This run uses the IHP SG13G2 PDK with a modified .lib file. The gates' delay, capacitance and power values were changed, so the results differ from those of the original IHP SG13G2. The other PDK files (.lef, .gds, wire RC) are unchanged.

==> config.mk <==
export PLATFORM = ihp-sg13g2
export DESIGN_NAME = string_stream_engine
export DESIGN_NICKNAME = d
export VERILOG_FILES = /design/src/rtl/string_stream_engine.sv
export SDC_FILE = /design/constraint.sdc
export NUM_CORES = 1
export LEC_CHECK = 0
export ABC_AREA = 0
export BUFFER_PORTS_ARGS = -buffer_cell sg13g2_buf_2
export CORE_MARGIN = 20
export CORE_UTILIZATION = 25
export CTS_BUF_LIST = sg13g2_buf_16
export DETAILED_ROUTE_END_ITERATION = 10
export GPL_TIMING_DRIVEN = 0
export LIB_FILES = /design/modified/sg13g2_stdcell_typ_1p20V_25C.lib
export MAX_ROUTING_LAYER = Metal4
export PLACE_DENSITY = 0.5
export SLEW_MARGIN = 20
export SYNTH_ARGS = -nofsm -noshare
export SYNTH_HDL_FRONTEND = slang
export SYNTH_SLANG_ARGS = --single-unit
==> constraint.sdc <==
create_clock -name clk -period 3.4 [get_ports clk]
set_input_delay 0.68 -clock clk [delete_from_list [all_inputs] [get_ports clk]]
set_output_delay 0.68 -clock clk [all_outputs]
set_load 0.03 [all_outputs]
==> src/rtl/string_stream_engine.sv <==
// Byte-string engine: loads a string from a valid/ready stream, then runs
// len/getc/substr/toupper/tolower/clear commands and streams the results.
module string_stream_engine #(
  parameter int unsigned MAX_LEN = 32,
  parameter int unsigned CNT_W   = $clog2(MAX_LEN) + 1
) (
  input  logic             clk,
  input  logic             rst_n,
  input  logic             in_valid,
  output logic             in_ready,
  input  logic [7:0]       in_byte,
  input  logic             in_last,
  input  logic             cmd_valid,
  output logic             cmd_ready,
  input  logic [2:0]       cmd_op,
  input  logic [31:0]      cmd_arg0,
  input  logic [31:0]      cmd_arg1,
  output logic             out_valid,
  input  logic             out_ready,
  output logic [7:0]       out_byte,
  output logic             out_last,
  output logic             out_null,
  output logic [CNT_W-1:0] str_len,
  output logic             overflow
);

  localparam int unsigned IDX_W = $clog2(MAX_LEN);

  localparam logic [2:0] OP_LEN     = 3'd0;
  localparam logic [2:0] OP_GETC    = 3'd1;
  localparam logic [2:0] OP_SUBSTR  = 3'd2;
  localparam logic [2:0] OP_TOUPPER = 3'd3;
  localparam logic [2:0] OP_TOLOWER = 3'd4;
  localparam logic [2:0] OP_CLEAR   = 3'd5;

  typedef enum logic [1:0] {S_LOAD, S_READY, S_STREAM} state_t;

  state_t           r_state, w_state_n;
  logic [7:0]       r_buf [MAX_LEN];
  logic [CNT_W-1:0] r_len, w_len_n;
  logic             r_ovf, w_ovf_n;
  logic [2:0]       r_op, w_op_n;
  logic [IDX_W-1:0] r_idx, w_idx_n;
  logic [IDX_W-1:0] r_end, w_end_n;
  logic             r_out_valid, w_out_valid_n;
  logic [7:0]       r_out_byte, w_out_byte_n;
  logic             r_out_last, w_out_last_n;
  logic             r_out_null, w_out_null_n;
  logic             r_in_ready, w_in_ready_n;
  logic             r_cmd_ready, w_cmd_ready_n;
  logic             w_wr_en;

  logic signed [31:0] w_a0, w_a1, w_len_s;
  logic               w_arg0_ok, w_sub_ok;
  logic [IDX_W-1:0]   w_a0_idx, w_a1_idx;

  // Signed 32-bit argument range checks; negatives never wrap into range
  assign w_a0      = $signed(cmd_arg0);
  assign w_a1      = $signed(cmd_arg1);
  assign w_len_s   = $signed(32'(r_len));
  assign w_arg0_ok = (w_a0 >= 32'sd0) && (w_a0 < w_len_s);
  assign w_sub_ok  = w_arg0_ok && (w_a1 >= w_a0) && (w_a1 < w_len_s);
  assign w_a0_idx  = cmd_arg0[IDX_W-1:0];
  assign w_a1_idx  = cmd_arg1[IDX_W-1:0];

  function automatic logic [7:0] f_xform(input logic [2:0] op, input logic [7:0] b);
    logic [7:0] r;
    r = b;
    if (op == OP_TOUPPER && b >= 8'h61 && b <= 8'h7A) r = b - 8'h20;
    if (op == OP_TOLOWER && b >= 8'h41 && b <= 8'h5A) r = b + 8'h20;
    return r;
  endfunction

  always_ff @(posedge clk or negedge rst_n) begin
    if (!rst_n) begin
      r_state     <= S_LOAD;
      r_len       <= '0;
      r_ovf       <= 1'b0;
      r_op        <= '0;
      r_idx       <= '0;
      r_end       <= '0;
      r_out_valid <= 1'b0;
      r_out_byte  <= '0;
      r_out_last  <= 1'b0;
      r_out_null  <= 1'b0;
      r_in_ready  <= 1'b1;
      r_cmd_ready <= 1'b0;
    end else begin
      r_state     <= w_state_n;
      r_len       <= w_len_n;
      r_ovf       <= w_ovf_n;
      r_op        <= w_op_n;
      r_idx       <= w_idx_n;
      r_end       <= w_end_n;
      r_out_valid <= w_out_valid_n;
      r_out_byte  <= w_out_byte_n;
      r_out_last  <= w_out_last_n;
      r_out_null  <= w_out_null_n;
      r_in_ready  <= w_in_ready_n;
      r_cmd_ready <= w_cmd_ready_n;
    end
  end

  // String storage has no reset; contents are meaningless until loaded
  always_ff @(posedge clk) begin
    if (w_wr_en) r_buf[r_len[IDX_W-1:0]] <= in_byte;
  end

  always_comb begin
    w_state_n     = r_state;
    w_len_n       = r_len;
    w_ovf_n       = r_ovf;
    w_op_n        = r_op;
    w_idx_n       = r_idx;
    w_end_n       = r_end;
    w_out_valid_n = r_out_valid;
    w_out_byte_n  = r_out_byte;
    w_out_last_n  = r_out_last;
    w_out_null_n  = r_out_null;
    w_wr_en       = 1'b0;

    case (r_state)
      S_LOAD: begin
        if (in_valid) begin
          if (r_len == CNT_W'(MAX_LEN)) begin
            w_ovf_n = 1'b1;
          end else begin
            w_wr_en = 1'b1;
            w_len_n = r_len + CNT_W'(1);
          end
          if (in_last) w_state_n = S_READY;
        end
      end

      S_READY: begin
        if (cmd_valid) begin
          // Present the first result beat directly on the accepting edge
          w_op_n        = cmd_op;
          w_state_n     = S_STREAM;
          w_out_valid_n = 1'b1;
          w_out_last_n  = 1'b1;
          w_out_null_n  = 1'b0;
          w_out_byte_n  = 8'h00;
          case (cmd_op)
            OP_LEN: w_out_byte_n = 8'(r_len);
            OP_GETC: begin
              if (w_arg0_ok) w_out_byte_n = r_buf[w_a0_idx];
              else           w_out_null_n = 1'b1;
            end
            OP_SUBSTR: begin
              if (w_sub_ok) begin
                w_idx_n      = w_a0_idx;
                w_end_n      = w_a1_idx;
                w_out_byte_n = r_buf[w_a0_idx];
                w_out_last_n = (w_a0_idx == w_a1_idx);
              end else begin
                w_out_null_n = 1'b1;
              end
            end
            OP_TOUPPER, OP_TOLOWER: begin
              if (r_len != '0) begin
                w_idx_n      = '0;
                w_end_n      = IDX_W'(r_len - CNT_W'(1));
                w_out_byte_n = f_xform(cmd_op, r_buf[0]);
                w_out_last_n = (r_len == CNT_W'(1));
              end else begin
                w_out_null_n = 1'b1;
              end
            end
            OP_CLEAR: begin
              w_state_n     = S_LOAD;
              w_out_valid_n = 1'b0;
              w_out_last_n  = 1'b0;
              w_len_n       = '0;
              w_ovf_n       = 1'b0;
            end
            default: w_out_null_n = 1'b1;
          endcase
        end
      end

      S_STREAM: begin
        if (out_ready) begin
          if (r_out_last) begin
            w_state_n     = S_READY;
            w_out_valid_n = 1'b0;
            w_out_byte_n  = 8'h00;
            w_out_last_n  = 1'b0;
            w_out_null_n  = 1'b0;
          end else begin
            w_idx_n      = r_idx + IDX_W'(1);
            w_out_byte_n = f_xform(r_op, r_buf[w_idx_n]);
            w_out_last_n = (w_idx_n == r_end);
          end
        end
      end

      default: w_state_n = S_LOAD;
    endcase

    w_in_ready_n  = (w_state_n == S_LOAD);
    w_cmd_ready_n = (w_state_n == S_READY);
  end

  assign in_ready  = r_in_ready;
  assign cmd_ready = r_cmd_ready;
  assign out_valid = r_out_valid;
  assign out_byte  = r_out_byte;
  assign out_last  = r_out_last;
  assign out_null  = r_out_null;
  assign str_len   = r_len;
  assign overflow  = r_ovf;

endmodule

==> ihp-sg13g2_excerpts/config.mk <==
# Some lines of ihp-sg13g2/config.mk
# The design's config.mk overrides what is set with ?=.
export DONT_USE_CELLS += \
sg13g2_lgcp_1 \
sg13g2_sighold \
sg13g2_slgcp_1 \
sg13g2_dfrbp_2
export IO_PLACER_V ?= Metal2
export IO_PLACER_H ?= Metal3
export CORE_MARGIN ?= 17.5
export PLACE_DENSITY ?= 0.65
export MIN_ROUTING_LAYER    ?= Metal2
export MAX_ROUTING_LAYER    ?= Metal5
==> ihp-sg13g2_excerpts/tech.lef <==
# Some lines of ihp-sg13g2/lef/sg13g2_tech.lef
LAYER Metal2
  TYPE ROUTING ;
  DIRECTION VERTICAL ;
  PITCH 0.48 ;
  WIDTH 0.20 ;
END Metal2
LAYER Metal3
  TYPE ROUTING ;
  DIRECTION HORIZONTAL ;
  PITCH 0.42 ;
  WIDTH 0.20 ;
END Metal3
LAYER Metal4
  TYPE ROUTING ;
  DIRECTION VERTICAL ;
  PITCH 0.48 ;
  WIDTH 0.20 ;
END Metal4
LAYER Metal5
  TYPE ROUTING ;
  DIRECTION HORIZONTAL ;
  PITCH 0.42 ;
  WIDTH 0.20 ;
END Metal5
# Some lines of ihp-sg13g2/lef/sg13g2_stdcell.lef
SITE CoreSite
  CLASS CORE ;
  SIZE 0.48 BY 3.78 ;
END CoreSite
==> ihp-sg13g2_excerpts/setRC.tcl <==
# Some lines of ihp-sg13g2/setRC.tcl
# kohm/um and pF/um, for estimates until the routed wires are extracted.
set_layer_rc -layer Metal2 -resistance 2.53519E-03 -capacitance 1.69121E-04
set_layer_rc -layer Metal3 -resistance 1.54329E-03 -capacitance 1.82832E-04
set_layer_rc -layer Metal4 -resistance 6.31424E-04 -capacitance 1.66454E-04
set_layer_rc -layer Metal5 -resistance 6.84051E-04 -capacitance 8.57431E-05
set_wire_rc -signal -resistance 2.07259E-03 -capacitance 1.73072E-04
set_wire_rc -clock -resistance 2.48603E-03 -capacitance 1.44812E-04
==> ihp-sg13g2_excerpts/modified/cells.lib <==
/* modified .lib: these are not the original PDK's values */
/* An excerpt, not the whole library; the values are the modified ones that the flow read. Cells:
   for some kinds of gate, the type with the most total area after synthesis of the first run. It
   also covers part of the worst setup path after synthesis of the first run. Delay tables are given
   for some arcs of that path, cut to the rows and columns near its slews and loads. Of an arc's
   conditions, only those that set its delay on the path are kept. The other tables are samples, cut
   to their first index points. Other cells, attributes and tables are omitted. */
/* /design/modified/sg13g2_stdcell_typ_1p20V_25C.lib (modified) */
library (sg13g2_stdcell_typ_1p20V_25C) {
  delay_model : table_lookup;
  capacitive_load_unit (1,pf);
  leakage_power_unit : "1pW";
  time_unit : "1ns";
  voltage_unit : "1V";
  nom_voltage : 1.2;
  power_lut_template (POWER_7x7ds1) {
    variable_1 : input_transition_time;
    variable_2 : total_output_net_capacitance;
  }
  lu_table_template (TIMING_DELAY_7x7ds1) {
    variable_1 : input_net_transition;
    variable_2 : total_output_net_capacitance;
  }
  power_lut_template (passive_POWER_7x1ds1) {
    variable_1 : input_transition_time;
  }
  cell (sg13g2_a221oi_1) {
    area : 14.5152;
    cell_leakage_power : 102.606;
    pin (Y) {
      direction : "output";
      function : "!((A1*A2)+(B1*B2)+C1)";
      max_capacitance : 0.3;
      timing () {
        related_pin : "B1";
        timing_sense : negative_unate;
        timing_type : combinational;
        when : "(A1 * !A2 * B2 * !C1)";
        cell_fall (TIMING_DELAY_7x7ds1) {
          index_1 ("0.0186, 0.0966, 0.174");
          index_2 ("0.001, 0.0234");
          values ( \
            "0.0461557, 0.141948", \
            "0.0780076, 0.184696", \
            "0.098283, 0.222422" \
          );
        }
      }
    }
    pin (A1) {
      direction : "input";
      capacitance : 0.00243257;
    }
    pin (A2) {
      direction : "input";
      capacitance : 0.00246203;
    }
    pin (B1) {
      direction : "input";
      capacitance : 0.00239811;
    }
    pin (B2) {
      direction : "input";
      capacitance : 0.00247688;
    }
    pin (C1) {
      direction : "input";
      capacitance : 0.00234184;
    }
  }
  cell (sg13g2_and2_1) {
    area : 9.072;
    cell_leakage_power : 107.336;
    pin (X) {
      direction : "output";
      function : "(A*B)";
      max_capacitance : 0.3;
      timing () {
        related_pin : "A";
        timing_sense : positive_unate;
        timing_type : combinational;
        cell_rise (TIMING_DELAY_7x7ds1) {
          index_1 ("0.0186, 0.0966, 0.174");
          index_2 ("0.001, 0.0234, 0.039");
          values ( \
            "0.0861867, 0.175607, 0.232421", \
            "0.128033, 0.218719, 0.275434", \
            "0.155494, 0.247254, 0.304262" \
          );
        }
      }
    }
    pin (A) {
      direction : "input";
      capacitance : 0.00300022;
    }
    pin (B) {
      direction : "input";
      capacitance : 0.00299262;
    }
  }
  cell (sg13g2_buf_1) {
    area : 7.2576;
    cell_leakage_power : 103.698;
    pin (X) {
      direction : "output";
      function : "A";
      max_capacitance : 0.3;
      internal_power () {
        related_pin : "A";
        rise_power (POWER_7x7ds1) {
          index_1 ("0.0186, 0.0966, 0.174");
          index_2 ("0.001, 0.0234, 0.039");
          values ( \
            "0.00565728, 0.00606318, 0.00605275", \
            "0.00538862, 0.00572132, 0.00579735", \
            "0.00542623, 0.00567029, 0.00567883" \
          );
        }
      }
    }
    pin (A) {
      direction : "input";
      capacitance : 0.00185598;
    }
  }
  cell (sg13g2_buf_4) {
    area : 14.5152;
    pin (X) {
      direction : "output";
      function : "A";
      max_capacitance : 1.2;
      timing () {
        related_pin : "A";
        timing_sense : positive_unate;
        timing_type : combinational;
        cell_fall (TIMING_DELAY_7x7ds1) {
          index_1 ("0.0186, 0.0966");
          index_2 ("0.001, 0.0936");
          values ( \
            "0.116771, 0.236828", \
            "0.18671, 0.308653" \
          );
        }
      }
    }
    pin (A) {
      direction : "input";
      capacitance : 0.00303576;
    }
  }
  cell (sg13g2_dfrbpq_1) {
    area : 48.9888;
    cell_leakage_power : 285.889;
    pin (Q) {
      direction : "output";
      function : "IQ";
      max_capacitance : 0.3;
      timing () {
        related_pin : "CLK";
        timing_sense : non_unate;
        timing_type : rising_edge;
        cell_rise (TIMING_DELAY_7x7ds1) {
          index_1 ("0.0186, 0.0966");
          index_2 ("0.001, 0.0234, 0.039");
          values ( \
            "0.24541, 0.347843, 0.415849", \
            "0.304396, 0.407732, 0.47592" \
          );
        }
      }
    }
    pin (CLK) {
      direction : "input";
      capacitance : 0.00240962;
      internal_power () {
        rise_power (passive_POWER_7x1ds1) {
          index_1 ("0.0186, 0.0966");
          values ( \
            "0.0162388, 0.0156709" \
          );
        }
      }
    }
    pin (D) {
      direction : "input";
      capacitance : 0.00123507;
    }
    pin (RESET_B) {
      direction : "input";
      capacitance : 0.00442539;
    }
    ff (IQ,IQN) {
      clear : "RESET_B'";
      clocked_on : "CLK";
      next_state : "D";
    }
  }
  cell (sg13g2_inv_1) {
    area : 5.4432;
    cell_leakage_power : 47.2524;
    pin (Y) {
      direction : "output";
      function : "!(A)";
      max_capacitance : 0.3;
      timing () {
        related_pin : "A";
        timing_sense : negative_unate;
        timing_type : combinational;
        cell_rise (TIMING_DELAY_7x7ds1) {
          index_1 ("0.0186, 0.0966");
          index_2 ("0.001, 0.0234");
          values ( \
            "0.0250889, 0.103574", \
            "0.0485967, 0.155402" \
          );
        }
      }
    }
    pin (A) {
      direction : "input";
      capacitance : 0.00235131;
    }
  }
  cell (sg13g2_mux2_1) {
    area : 18.144;
    cell_leakage_power : 241.412;
    pin (X) {
      direction : "output";
      function : "(!S*A0)+(S*A1)";
      max_capacitance : 0.3;
      timing () {
        related_pin : "S";
        timing_sense : negative_unate;
        timing_type : combinational;
        when : "(A0 * !A1)";
        cell_fall (TIMING_DELAY_7x7ds1) {
          index_1 ("0.0186, 0.0966");
          index_2 ("0.001, 0.0234");
          values ( \
            "0.177417, 0.261996", \
            "0.22015, 0.304636" \
          );
        }
      }
      internal_power () {
        related_pin : "S";
        rise_power (POWER_7x7ds1) {
          index_1 ("0.0186, 0.0966");
          index_2 ("0.001, 0.0234, 0.039");
          values ( \
            "0.014069, 0.0146589, 0.0147015", \
            "0.0139274, 0.0144874, 0.014578" \
          );
        }
      }
    }
    pin (A0) {
      direction : "input";
      capacitance : 0.00272494;
    }
    pin (A1) {
      direction : "input";
      capacitance : 0.00282692;
    }
    pin (S) {
      direction : "input";
      capacitance : 0.0049493;
    }
  }
  cell (sg13g2_nand2_1) {
    area : 7.2576;
    cell_leakage_power : 47.9349;
    pin (Y) {
      direction : "output";
      function : "!(A*B)";
      max_capacitance : 0.3;
    }
    pin (A) {
      direction : "input";
      capacitance : 0.00239532;
    }
    pin (B) {
      direction : "input";
      capacitance : 0.00247184;
    }
  }
  cell (sg13g2_nand2b_1) {
    area : 9.072;
    pin (Y) {
      direction : "output";
      function : "!(!A_N*B)";
      max_capacitance : 0.3;
      timing () {
        related_pin : "A_N";
        timing_sense : positive_unate;
        timing_type : combinational;
        cell_rise (TIMING_DELAY_7x7ds1) {
          index_1 ("0.0186, 0.0966, 0.174, 0.3294");
          index_2 ("0.001, 0.0234, 0.039");
          values ( \
            "0.0911573, 0.205735, 0.281897", \
            "0.149522, 0.265099, 0.341588", \
            "0.186331, 0.302965, 0.379333", \
            "0.238198, 0.358752, 0.434966" \
          );
        }
      }
    }
    pin (A_N) {
      direction : "input";
      capacitance : 0.00186101;
    }
    pin (B) {
      direction : "input";
      capacitance : 0.00251106;
    }
  }
  cell (sg13g2_nor2_1) {
    area : 7.2576;
    cell_leakage_power : 52.2418;
    pin (Y) {
      direction : "output";
      function : "!(A+B)";
      max_capacitance : 0.3;
    }
    pin (A) {
      direction : "input";
      capacitance : 0.00258458;
    }
    pin (B) {
      direction : "input";
      capacitance : 0.0024812;
    }
  }
  cell (sg13g2_nor4_2) {
    area : 21.7728;
    pin (Y) {
      direction : "output";
      function : "!(A+B+C+D)";
      max_capacitance : 0.6;
      timing () {
        related_pin : "A";
        timing_sense : negative_unate;
        timing_type : combinational;
        cell_rise (TIMING_DELAY_7x7ds1) {
          index_1 ("0.0186, 0.0966");
          index_2 ("0.001, 0.0468, 0.078");
          values ( \
            "0.196831, 0.683422, 1.00977", \
            "0.241888, 0.729452, 1.05698" \
          );
        }
      }
    }
    pin (A) {
      direction : "input";
      capacitance : 0.00489505;
    }
    pin (B) {
      direction : "input";
      capacitance : 0.00485959;
    }
    pin (C) {
      direction : "input";
      capacitance : 0.00482125;
    }
    pin (D) {
      direction : "input";
      capacitance : 0.00470387;
    }
  }
  cell (sg13g2_o21ai_1) {
    area : 9.072;
    cell_leakage_power : 62.0536;
    pin (Y) {
      direction : "output";
      function : "!((A1+A2)*B1)";
      max_capacitance : 0.3;
      timing () {
        related_pin : "A1";
        timing_sense : negative_unate;
        timing_type : combinational;
        cell_rise (TIMING_DELAY_7x7ds1) {
          index_1 ("0.0186, 0.0966");
          index_2 ("0.001, 0.0234");
          values ( \
            "0.0802098, 0.268352", \
            "0.114418, 0.307238" \
          );
        }
      }
    }
    pin (A1) {
      direction : "input";
      capacitance : 0.00374242;
    }
    pin (A2) {
      direction : "input";
      capacitance : 0.00370807;
    }
    pin (B1) {
      direction : "input";
      capacitance : 0.00356269;
    }
  }
  cell (sg13g2_or2_1) {
    area : 9.072;
    cell_leakage_power : 67.788;
    pin (X) {
      direction : "output";
      function : "(A+B)";
      max_capacitance : 0.3;
      timing () {
        related_pin : "A";
        timing_sense : positive_unate;
        timing_type : combinational;
        cell_rise (TIMING_DELAY_7x7ds1) {
          index_1 ("0.0186, 0.0966");
          index_2 ("0.001, 0.0234");
          values ( \
            "0.0935687, 0.203086", \
            "0.15526, 0.265646" \
          );
        }
      }
    }
    pin (A) {
      direction : "input";
      capacitance : 0.00278969;
    }
    pin (B) {
      direction : "input";
      capacitance : 0.00259575;
    }
  }
  cell (sg13g2_tiehi) {
    area : 7.2576;
    cell_leakage_power : 53.4208;
    pin (L_HI) {
      direction : "output";
      function : "1";
    }
  }
  cell (sg13g2_xor2_1) {
    area : 14.5152;
    cell_leakage_power : 114.587;
    pin (X) {
      direction : "output";
      function : "(A^B)";
      max_capacitance : 0.3;
      timing () {
        related_pin : "A";
        timing_sense : non_unate;
        timing_type : combinational;
        cell_rise (TIMING_DELAY_7x7ds1) {
          index_1 ("0.0186, 0.0966, 0.174");
          index_2 ("0.001, 0.0234, 0.039");
          values ( \
            "0.0869148, 0.282187, 0.415929", \
            "0.129263, 0.331175, 0.465352", \
            "0.155178, 0.372412, 0.507713" \
          );
        }
      }
    }
    pin (A) {
      direction : "input";
      capacitance : 0.00672197;
    }
    pin (B) {
      direction : "input";
      capacitance : 0.00600866;
    }
  }
}
# results with the modified .lib
* Cells and area after synthesis of the first run, for the excerpt's cell types
** Instances and area
- dfrbpq_1 :: number 290, area of all instances 14206.8 um2
- mux2_1 :: number 291, area of all instances 5279.9 um2
- buf_1 :: number 94, area of all instances 682.2 um2
- o21ai_1 :: number 72, area of all instances 653.2 um2
- nand2_1 :: number 80, area of all instances 580.6 um2
- a221oi_1 :: number 26, area of all instances 377.4 um2
- xor2_1 :: number 23, area of all instances 333.8 um2
- nor2_1 :: number 45, area of all instances 326.6 um2
- nand2b_1 :: number 35, area of all instances 317.5 um2
- buf_4 :: number 16, area of all instances 232.2 um2
- inv_1 :: number 42, area of all instances 228.6 um2
- and2_1 :: number 14, area of all instances 127.0 um2
- nor4_2 :: number 3, area of all instances 65.3 um2
- or2_1 :: number 7, area of all instances 63.5 um2
- tiehi :: number 1, area of all instances 7.3 um2
- other types (25) :: number 429, area of all instances 8546.6 um2
- total :: number 1468, area of all instances 32028.6 um2

* Slew, load and delay along the worst setup path after synthesis of the first run
No wires, ideal clock.
** Launch
- Kind :: input -> register
- Input arrival :: 0.6800 ns
** Arcs
- buf_8 :: arc A -> X, transitions fall -> fall, input transition 0.0000 ns, output load 0.0111 pF, cell delay 0.1079 ns, arrival at the output 0.7879 ns
- nor2b_2 :: arc B_N -> Y, transitions fall -> fall, input transition 0.0359 ns, output load 0.0050 pF, cell delay 0.1476 ns, arrival at the output 0.9355 ns
- nor4_2 :: arc A -> Y, transitions fall -> rise, input transition 0.0462 ns, output load 0.0050 pF, cell delay 0.2550 ns, arrival at the output 1.1906 ns
- nand3_1 :: arc B -> Y, transitions rise -> fall, input transition 0.1924 ns, output load 0.0072 pF, cell delay 0.2518 ns, arrival at the output 1.4424 ns
- nor3_2 :: arc B -> Y, transitions fall -> rise, input transition 0.1798 ns, output load 0.0019 pF, cell delay 0.1925 ns, arrival at the output 1.6349 ns
- nand2b_1 :: arc A_N -> Y, transitions rise -> rise, input transition 0.1200 ns, output load 0.0024 pF, cell delay 0.1679 ns, arrival at the output 1.8028 ns
- a221oi_1 :: arc B1 -> Y, transitions rise -> fall, input transition 0.0587 ns, output load 0.0029 pF, cell delay 0.0712 ns, arrival at the output 1.8740 ns
- buf_4 :: arc A -> X, transitions fall -> fall, input transition 0.0856 ns, output load 0.0109 pF, cell delay 0.1899 ns, arrival at the output 2.0638 ns
- o21ai_1 :: arc A1 -> Y, transitions fall -> rise, input transition 0.0484 ns, output load 0.0051 pF, cell delay 0.1278 ns, arrival at the output 2.1917 ns
- a21oi_1 :: arc A2 -> Y, transitions rise -> fall, input transition 0.1120 ns, output load 0.0046 pF, cell delay 0.0942 ns, arrival at the output 2.2859 ns
- nor3_2 :: arc C -> Y, transitions fall -> rise, input transition 0.0696 ns, output load 0.0071 pF, cell delay 0.1590 ns, arrival at the output 2.4448 ns
- buf_8 :: arc A -> X, transitions rise -> rise, input transition 0.1560 ns, output load 0.0250 pF, cell delay 0.2287 ns, arrival at the output 2.6735 ns
- mux2_1 :: arc S -> X, transitions rise -> fall, input transition 0.0604 ns, output load 0.0012 pF, cell delay 0.2013 ns, arrival at the output 2.8748 ns
** End of the path
- Data arrival time :: 2.8748 ns
- Data required time :: 3.2035 ns
- Path slack :: 0.3288 ns

# results with the modified .lib
==> impl_metrics.csv, run 1 <==
group,metric,value,unit
status,outcome,"complete, but fails checks",
status,violations,"negative setup slack",
sta,rsz0062_at_grt,"yes",
routing,avgViaCountPerCell,6.895,
floorplanning,die_x,397.9,microns
routing,metal4_length,3072,microns
global_routing,grt_pass1_wl,127800,microns
sta,drv_fanout,0,
routing,wirelength,93990,microns
logic_synthesis,avgSynthCellArea,21.82,sq um
logic_synthesis,netlist_area,32030,sq um
routing,drt-metal2-wl,44850,microns
setup_path,worstSetupPathType,"in -> reg",
setup_path,worst_setup_path_end_kind,"register",
clocking,cts_num_sinks,290,
final_layout,diodes,0,
clocking,clockBufferDepth,3,
final_layout,layout_commonest_cell,"mux2_1",
logic_synthesis,yosysSeqAreaShare,44.36,%
final_layout,regArea,14210,sq um
logic_synthesis,synthCells,1468,
final_layout,fillerInstances,8105,
final_layout,stdcell_count,1936,
sta,finalCriticalPeriod,3.401,ns
place,dp_cells,1877,
sta,max_freq,294.0,MHz
routing,drc,0,
logic_synthesis,synth_area_leaders,"dfrbpq_1, mux2_1, mux4_1, buf_1, o21ai_1",
routing,vias,13350,
hold_path,hp-class,"in -> reg",
logic_synthesis,synth_top_area_share,44.36,%
routing,first_pass_iters,4,
power_and_ir_drop,leakagePower,5198,nW
clocking,h-tree-depth,3,
setup_path,cp_data_required_time,3.76,ns
routing,ant_nets,0,
floorplanning,start_util,25.48,%
routing,drtIter0Drc,969,
sta,finalMaxSlewViolations,0,
global_routing,grt-ovfl-total,0,
clocking,hold_buffers,0,
logic_synthesis,yosysWarnings,1,
global_routing,antenna_found_initial,0,
final_layout,mostFrequentLayoutCells,"mux2_1, dfrbpq_1, tiehi",
setup_path,cp_max_fo,8,
logic_synthesis,synth-seq-cells,290,
sta,finalCritPeriodShare,100.0,%
routing,wire_per_inst,48.55,microns
power_and_ir_drop,ir_drop,5.365,mV
clocking,clk_pin_slew_worst_paths,0.05,ns
clocking,numCtsBuffers,46,
final_layout,nets,2015,
hold_path,holdPathStages,2,
final_layout,multi_input_area,15610,sq um
sta,setup_violations,1,
place,place_congestion,0.6600,
floorplanning,fp.dieH,397.9,microns
floorplanning,tapCellCount,0,
global_routing,grt_pass1_vias,13690,
floorplanning,dieArea,158400,sq um
sta,slew_headroom,62.90,%
global_routing,grt_use_total,10.39,%
sta,fin_skew,0.01346,ns
clocking,cts_tree,"done",
sta,hold_violations,0,
floorplanning,ios,101,
global_routing,grt_max_degree,9,
routing,wl_metal3,46070,microns
place,port_buffers,65,
setup_path,cp-start-kind,"primary input",
flow_run,max_cap_viol_count,0,
clocking,clockRootBuffer,"buf_16",
floorplanning,placementRows,93,
sta,setup_slack,-0.001093,ns
power_and_ir_drop,total_power,0.01961,W
setup_path,r2r_slack,0.02,ns
final_layout,drive_gt1_share,16.12,%
final_layout,area_growth,19.53,%
power_and_ir_drop,power_density,512.2,nW/um^2
setup_path,cp_data_arrival_time,3.76,ns
floorplanning,coreArea,125700,sq um
place,place_hpwl,71010,microns
sta,worstMarginPinSlew,0.9303,ns
logic_synthesis,synth_cell_types,40,
clocking,insertion_delay,0.56,ns
logic_synthesis,yosysTopAreaCell,"dfrbpq_1",
setup_path,reg2reg_depth,15,
## cells by family (layout without fill, tap and decap cells)
logic type / after synthesis / count (layout) / synth area share (%)
mux: 427 / 427 / 32.61
simple gates: 304 / 304 / 8.520
flops: 290 / 290 / 44.36
buf+inv: 233 / 446 / 7.042
compound gates: 178 / 178 / 5.866
xor+xnor: 35 / 35 / 1.586
other cells: 1 / 256 / 0.02266
## through the flow
| step | setup TNS [ns] | setup slack (ns) | instance area (sq um) | hold WS [ns] | utilization [%] |
|---|---|---|---|---|---|
| 2_1_floorplan | 0 | 0.3288 | 33880 | 0.4213 | - |
| 3_3_place_gp | -12.84 | -0.9002 | 34470 | 0.4179 | 27.42 |
| 3_5_place_dp | -37.30 | -2.569 | 35120 | 0.4183 | 27.93 |
| 4_1_cts | -0.1802 | -0.1206 | 37970 | 0.3507 | 30.20 |
| 5_1_grt | -0.2764 | -0.1439 | 38290 | 0.3399 | 30.46 |
| 6_report | -0.001093 | -0.001093 | 38290 | 0.4191 | 30.46 |
## flip-flops by register name, summed over array words and instances (netlist names)
name       cells
out_null       1
in_ready       1
r_idx          5
overflow       1
r_op           3
r_buf        256
out_valid      1
out_last       1
out_byte       8
cmd_ready      1
str_len        6
r_end          5
r_state        1
## synthesized netlist by cell type
library cell and instances:
o21ai_1 72, nor4_1 22, xnor2_1 12, nand3b_1 1, nand2b_1 35, nand2_1 80
buf_1 94, and3_1 5, mux2_1 291, nor4_2 3, nor2_2 2, or4_1 2
nand2b_2 1, nor2b_2 4, nor3_2 6, and2_1 14, a21oi_2 1, nand3_1 26
nor3_1 17, or2_2 1, nand2_2 1, and4_1 1, nor2_1 45, a21oi_1 33
buf_8 16, buf_2 61, a21o_1 19, mux2_2 1, or2_1 7, a22oi_1 27
buf_4 16, buf_16 4, nand4_1 6, mux4_1 135, a221oi_1 26, xor2_1 23
nor2b_1 25, dfrbpq_1 290, inv_1 42, tiehi 1
## area by class of cell
cell class | instances | area share, %
multi-input combinational | 944 | 40.77
sequential | 290 | 37.12
tie | 256 | 4.853
timing repair buffer | 164 | 4.886
clock buffer | 50 | 5.924
buffer | 190 | 5.834
inverter | 42 | 0.6113
## worst max-delay path, stage by stage
cell and delay [ns]:
buf_1 0.20, buf_4 0.37, buf_4 0.43, buf_2 0.40
buf_4 0.50, mux4_1 0.46, a21oi_1 0.24, nor2_1 0.13
a221oi_1 0.17, nand3_1 0.16
## final timing paths
check / start / end
max reg2reg: r_idx[1] / out_last
min in group asynchronous: rst_n / in_ready
max in group asynchronous: rst_n / r_end[2]
max: cmd_arg0[1] / out_byte[5]
min reg2reg: out_byte[4] / out_byte[4]
min: cmd_op[2] / r_op[2]
## layer usage
layer   up-vias  part of all wire [%]  global-route usage (%)
Metal5        -                     0                       -
Metal3      350                    49                   13.24
Metal4        0                   3.3                  0.3537
Metal1     6420                     -                       -
Metal2     6578                    48                   16.86
## repair_timing
action	4_1_cts	5_1_grt
setup buffers	4	6
gates resized for setup	118	42
endpoints found under the setup margin	69	73
pin swaps	2	8
## where the power goes
group	internal (W)	switching [W]	total [W]
Combinational	0.00404	0.00221	0.00626
Sequential	0.00957	0.000672	0.0102
Clock	0.00210	0.00101	0.00311
Total	0.0157	0.00389	0.0196
Power figures use the tool's default switching activity.
==> run 2: changes to the inputs <==
--- a/config.mk
+++ b/config.mk
@@ -5,7 +5,7 @@
 export SDC_FILE = /design/constraint.sdc
 export NUM_CORES = 1
 export LEC_CHECK = 0
-export ABC_AREA = 0
+export ABC_AREA = 1
 export BUFFER_PORTS_ARGS = -buffer_cell sg13g2_buf_2
 export CORE_MARGIN = 20
 export CORE_UTILIZATION = 25
# results with the modified .lib
==> run 2 against run 1 <==
Net effect: the flow still finishes with violations (negative setup slack); highest routed layer unchanged; final area is 15% higher; sequential power increased by 4%; via count up 58%; largest power group unchanged; register-to-register slack lost 0.18 ns; hold slack got worse by 0.00072 ns; die area increased by 7.3%; synthesized cell count rose by 69%; setup slack got worse by 0.16 ns; clock power hardly changed; non-clock buffer count up 275; sequential share of layout area fell by 4.9 points; cell count grew 64%.
==> impl_metrics.csv, run 2 <==
group,metric,value,unit
floorplanning,start_util,25.41,%
setup_path,r2r_slack,-0.16,ns
setup_path,setup.worst_path.start,"r_idx[0]",
setup_path,critPathMaxStageDelay,0.63,ns
setup_path,cp_common_cell,"buf_8",
floorplanning,coreArea,136200,sq um
floorplanning,tapCellCount,0,
hold_path,hp-class,"in -> reg",
setup_path,worstSetupPathType,"reg -> reg",
setup_path,slowest_stage,"nand4_1",
sta,finalCritPeriodShare,104.8,%
floorplanning,fp.dieH,412.1,microns
sta,max_freq,280.7,MHz
setup_path,cp.depth,18,
place,place_hpwl,107200,microns
clocking,clockRootBuffer,"buf_16",
setup_path,cp-start-kind,"register",
status,outcome,"complete, but fails checks",
final_layout,largest_register_ffs,256,
clocking,numCtsBuffers,46,
status,violations,"negative setup slack",
setup_path,worstSetupEndpoint,"out_byte[5]",
setup_path,cp_max_fo,8,
clocking,hold_buffers,0,
setup_path,worst_setup_path_end_kind,"register",
sta,fin_skew,0.02589,ns
floorplanning,ios,101,
global_routing,grt_pass1_wl,181600,microns
global_routing,grt_max_degree,9,
final_layout,nets,3245,
logic_synthesis,yosysTopAreaCell,"dfrbpq_1",
floorplanning,dieArea,169800,sq um
logic_synthesis,synth.most_common_cell,"a21oi_1",
global_routing,grt_use_total,13.77,%
clocking,cts_num_sinks,290,
logic_synthesis,yosysSeqAreaShare,41.05,%
routing,first_pass_iters,5,
power_and_ir_drop,power_density,493.0,nW/um^2
final_layout,drive_gt1_share,16.99,%
flow_run,max_cap_viol_count,0,
sta,finalMaxSlewViolations,0,
global_routing,antenna_found_initial,0,
clocking,clk_pin_slew_worst_paths,0.05,ns
setup_path,cp_top_family,"buffers and inverters",
routing,drtIter0Drc,2256,
logic_synthesis,synth-seq-cells,290,
sta,drv_fanout,0,
routing,ant_nets,0,
logic_synthesis,avgSynthCellArea,13.98,sq um
setup_path,cp.buffers_inverters,10,
clocking,clockBufferDepth,3,
final_layout,layout_commonest_cell,"a21oi_1",
routing,drc,0,
global_routing,grt-ovfl-total,0,
logic_synthesis,ys.flop_type,"dfrbpq_1",
logic_synthesis,synthCells,2477,
place,port_buffers,79,
power_and_ir_drop,ir_drop,8.806,mV
logic_synthesis,yosysWarnings,1,
setup_path,reg2reg_depth,18,
logic_synthesis,synth_top_area_share,41.05,%
sta,hold_violations,0,
sta,setup_slack,-0.1621,ns
floorplanning,placementRows,97,
logic_synthesis,netlist_area,34620,sq um
sta,rsz0062_at_grt,"yes",
setup_path,cp_data_arrival_time,3.97,ns
routing,vias,21050,
routing,avgViaCountPerCell,6.648,
final_layout,mostFrequentLayoutCells,"a21oi_1, nor2_1, dfrbpq_1",
floorplanning,die_x,412.1,microns
final_layout,utilization,32.37,%
clocking,insertion_delay,0.59,ns
sta,slew_headroom,67.13,%
global_routing,grt_pass1_vias,19680,
clocking,cts_tree,"done",
setup_path,r2r_end,"out_byte[5]",
final_layout,area_growth,27.40,%
setup_path,path_cells,"inv_4, buf_16, nand2_2, inv_2, buf_8, buf_8, buf_8, buf_8, buf_8, nand2_1, nand4_1, a22oi_1, a22oi_1, buf_1, a21oi_2, inv_2, a21oi_2, a21oi_2",
sta,worstMarginPinSlew,0.8242,ns
clocking,h-tree-depth,3,
place,place_congestion,0.7179,
sta,finalCriticalPeriod,3.562,ns
sta,whs,0.4184,ns
routing,wire_per_inst,42.52,microns
logic_synthesis,synthTopCellsByCount,"a21oi_1, nor2_1, dfrbpq_1",
setup_path,cp_data_required_time,3.81,ns
final_layout,diodes,0,
power_and_ir_drop,leakagePower,5439,nW
setup_path,reg2reg_from,"r_idx[0]",
sta,setup_violations,4,
routing,wirelength,134600,microns
logic_synthesis,synth_area_leaders,"dfrbpq_1, a21oi_1, nor2_1, inv_1, buf_8",
logic_synthesis,synth_cell_types,36,
[run 2: routing by layer]
layer,vias to the layer above,routed length [microns],GRT usage [%]
Metal5,-,0,-
Metal3,1487,63010,16.95
Metal4,0,14330,0.8179
Metal1,9644,-,-
Metal2,9918,57280,22.75
[run 2: worst min-delay path by stage]
stage,startpoint,end,slack [ns],cells past startpoint
floorplan,r_end[3],r_end[3],0.38,2
global placement,r_idx[2],r_idx[2],0.40,2
detailed placement,r_idx[2],r_idx[2],0.40,2
CTS,cmd_arg1[0],r_end[0],0.34,3
global route,cmd_arg1[0],r_end[0],0.32,3
finish,cmd_arg1[1],r_end[1],0.42,3
[run 2: area by class of cell]
| cell class | instances | area [sq um] |
|---|---|---|
| multi-input combinational | 1650 | 15060 |
| timing repair buffer | 394 | 4844 |
| sequential | 290 | 14210 |
| inverter | 291 | 1629 |
| tie | 256 | 1858 |
| clock buffer | 50 | 2268 |
| fill | 9207 | 92120 |
| buffer | 235 | 4231 |
[run 2: what timing repair did]
action | in CTS | in global routing
pin swaps | 21 | 29
resized for setup | 270 | 132
setup buffers | 57 | 87
setup endpoints to repair | 265 | 222
[run 2: report_power, final]
group / switching, W / internal, W
clock network: 0.00102 / 0.00210
registers: 0.000912 / 0.00966
logic: 0.00441 / 0.00363
[run 2: per-stage QoR]
| stage | power, W | worst slack (ns) | TNS, ns | instance area, sq um | instances |
|---|---|---|---|---|---|
| finish | 0.02174 | -0.1621 | -0.4371 | 44100 | 3166 |
| detailed placement | 0.01693 | -3.251 | -210.32 | 38450 | 2985 |
| floorplan | 0.01392 | 0.7178 | 0 | 36470 | 2732 |
| global placement | 0.01652 | -0.4904 | -2.727 | 37180 | 2811 |
| global route | 0.02240 | -0.2579 | -0.5841 | 44100 | 3166 |
| CTS | 0.02107 | -0.06933 | -0.06933 | 42830 | 3090 |
[run 2: logic make-up (layout without fill, tap and decap cells)]
group | after synthesis | after routing | synth area share, %
compound gates | 890 | 890 | 24.63
xor+xnor | 8 | 8 | 0.3355
buf+inv | 536 | 970 | 15.90
flops | 290 | 290 | 41.05
mux | 14 | 14 | 0.7339
other cells | 1 | 256 | 0.02097
simple gates | 738 | 738 | 17.33
[run 2: worst reg2reg max path, stage delays in order, from the launching register on]
cell,delay [ns]
dfrbpq_2,0.35
inv_4,0.09
buf_16,0.19
nand2_2,0.14
inv_2,0.07
buf_8,0.17
buf_8,0.17
buf_8,0.20
buf_8,0.21
buf_8,0.21
nand2_1,0.09
nand4_1,0.63
a22oi_1,0.20
a22oi_1,0.21
buf_1,0.24
a21oi_2,0.07
inv_2,0.04
a21oi_2,0.06
a21oi_2,0.05
==> run 3: changes to the inputs <==
--- a/config.mk
+++ b/config.mk
@@ -8,13 +8,13 @@
 export ABC_AREA = 1
 export BUFFER_PORTS_ARGS = -buffer_cell sg13g2_buf_2
 export CORE_MARGIN = 20
-export CORE_UTILIZATION = 25
+export CORE_UTILIZATION = 38
 export CTS_BUF_LIST = sg13g2_buf_16
 export DETAILED_ROUTE_END_ITERATION = 10
 export GPL_TIMING_DRIVEN = 0
 export LIB_FILES = /design/modified/sg13g2_stdcell_typ_1p20V_25C.lib
 export MAX_ROUTING_LAYER = Metal4
-export PLACE_DENSITY = 0.5
+export PLACE_DENSITY = 0.65
 export SLEW_MARGIN = 20
 export SYNTH_ARGS = -nofsm -noshare
 export SYNTH_HDL_FRONTEND = slang
==> constraint.sdc (replaced) <==
create_clock -name clk -period 3.31 [get_ports clk]
set_input_delay 0.662 -clock clk [delete_from_list [all_inputs] [get_ports clk]]
set_output_delay 0.662 -clock clk [all_outputs]
set_load 0.03 [all_outputs]
# results with the modified .lib
==> run 3 against run 2 <==
Net effect: the run ends with design-rule violations, negative setup slack unresolved; sequential share of layout area rose by 0.50 points; via count is 2.9% higher; critical path depth shrank 3; combinational power grew 0.6%; clock power hardly changed; critical path type is now in -> reg; non-clock buffer count down 59; power rose by 2.0%; first-iteration DRC count increased by 35%.
==> impl_metrics.csv, run 3 (synthesized netlist as in run 2, its figures left out) <==
group,metric,value,unit
sta,fin_skew,0.02586,ns
sta,finalMaxSlewViolations,0,
clocking,hold_buffers,0,
routing,avgViaCountPerCell,6.968,
routing,wire_per_inst,39.83,microns
routing,wirelength,123700,microns
clocking,numCtsBuffers,46,
sta,max_freq,280.2,MHz
final_layout,area_growth,25.48,%
clocking,clockRootBuffer,"buf_16",
routing,wl_metal3,55800,microns
sta,finalCritPeriodShare,107.8,%
clocking,clockBufferDepth,3,
setup_path,worstSetupPathType,"in -> reg",
setup_path,cp.buffers_inverters,4,
sta,finalCriticalPeriod,3.569,ns
floorplanning,fp.dieH,341.8,microns
routing,drt-metal2-wl,49110,microns
place,dp_cells,2986,
flow_run,max_cap_viol_count,0,
sta,tns,-0.7505,ns
global_routing,grt-ovfl-total,0,
routing,vias,21650,
routing,first_pass_iters,11,
final_layout,layout_commonest_cell,"a21oi_1",
status,violations,"design-rule violations, negative setup slack",
floorplanning,start_util,38.46,%
sta,setup_violations,6,
clocking,clk_pin_slew_worst_paths,0.05,ns
setup_path,cp_max_fo,8,
power_and_ir_drop,ir_drop,8.564,mV
final_layout,mostFrequentLayoutCells,"a21oi_1, nor2_1, dfrbpq_1",
place,place_congestion,0.8550,
sta,hold_violations,0,
sta,setup_slack,-0.2589,ns
global_routing,grt_pass1_vias,20170,
sta,drv_fanout,0,
power_and_ir_drop,total_power,0.02217,W
clocking,cts_num_sinks,290,
setup_path,cp-start-kind,"primary input",
sta,worstMarginPinSlew,0.9265,ns
routing,drtIter0Drc,3042,
setup_path,cp_data_required_time,3.67,ns
status,outcome,"complete, but fails checks",
floorplanning,tapCellCount,0,
sta,slew_headroom,63.05,%
setup_path,cp_data_arrival_time,3.93,ns
floorplanning,dieArea,116800,sq um
final_layout,nets,3186,
setup_path,slowest_stage,"buf_1",
setup_path,worst_setup_path_end_kind,"register",
floorplanning,ios,101,
global_routing,grt_max_degree,9,
floorplanning,placementRows,79,
final_layout,diodes,0,
floorplanning,coreArea,90020,sq um
place,place_hpwl,97410,microns
sta,whs,0.4045,ns
final_layout,fillerInstances,5352,
clocking,cts_tree,"done",
clocking,h-tree-depth,3,
sta,rsz0062_at_grt,"yes",
final_layout,drive_gt1_share,16.12,%
setup_path,critPathMaxStageDelay,0.68,ns
routing,ant_nets,0,
final_layout,stdcell_count,3107,
setup_path,path_cells,"buf_4, inv_2, buf_1, buf_1, nand2_1, a21oi_1, a22oi_1, a22oi_1, nor2_1, a21oi_2, and2_1, nand2_1, a21oi_1, a21oi_2, o21ai_1",
floorplanning,die_x,341.8,microns
setup_path,cp_top_family,"buffers and inverters",
power_and_ir_drop,power_density,510.4,nW/um^2
hold_path,hp-class,"in -> reg",
routing,drc,2,
place,port_buffers,79,
clocking,insertion_delay,0.59,ns
global_routing,antenna_found_initial,0,
routing,metal4_length,18840,microns
global_routing,grt_pass1_wl,171300,microns
power_and_ir_drop,leakagePower,2861,nW
final_layout,largest_register_ffs,256,
global_routing,grt_use_total,18.39,%
-- run 3: cell types whose count changed in the layout (fill, tap and decap cells not counted), sizes merged --
cell,before,now
buf,679,620
-- run 3: worst reg2reg max path, stage by stage, from the launching register on --
cell	delay (ns)
dfrbpq_2	0.32
inv_1	0.08
buf_8	0.18
buf_4	0.27
buf_8	0.22
buf_2	0.27
buf_16	0.27
and2_1	0.15
o21ai_1	0.12
nand3_1	0.12
nand3_1	0.45
a22oi_1	0.39
buf_1	0.29
a21oi_2	0.05
inv_2	0.04
a21oi_2	0.05
a21oi_2	0.08
-- run 3: path summary, 6_finish.rpt --
| path | startpoint | end | slack (ns) | cells past startpoint |
|---|---|---|---|---|
| worst max-delay path | cmd_arg0[2] | out_byte[7] | -0.26 | 15 |
| worst min-delay path | in_byte[0] | r_buf[5][0] | 0.40 | 3 |
| worst max register to register | r_idx[0] | out_byte[5] | -0.23 | 16 |
| worst min register to register | r_end[0] | r_end[0] | 0.43 | 2 |
| max in group asynchronous | rst_n | r_end[3] | 1.59 | 4 |
| min in group asynchronous | rst_n | r_end[1] | 0.99 | 3 |
-- run 3: through the flow --
stage	util, %	setup slack (ns)	area [sq um]
global route	48.26	-0.1925	43440
CTS	47.40	0.001498	42670
global placement	41.31	-0.6899	37180
detailed placement	42.72	-2.801	38450
finish	48.26	-0.2589	43440
floorplan	-	0.6278	36470
-- run 3: repair_timing --
item,4_1_cts,5_1_grt
gates resized for setup,248,104
setup buffers,60,25
endpoints found under the setup margin,273,178
pin swaps,28,35
-- run 3: layout make-up --
cell class | count | area (sq um) | share of cell area, %
plain buffers | 236 | 4159 | 9.574
clock buffers | 50 | 2268 | 5.221
inverters | 291 | 1626 | 3.743
multi-input cells | 1650 | 15080 | 34.71
flip-flops and latches | 290 | 14220 | 32.73
tie cells | 256 | 1858 | 4.277
repair buffers | 334 | 4237 | 9.753
-- run 3: power breakdown --
part	switching (W)	internal, W
registers	0.00100	0.00993
logic	0.00450	0.00359
clock network	0.000991	0.00216
total	0.00650	0.0157
-- run 3: metal layers --
metal / track usage (%) / share of wire (%)
Metal3: 22.12 / 45
Metal5: - / 0
Metal4: 2.132 / 15
Metal2: 29.96 / 40
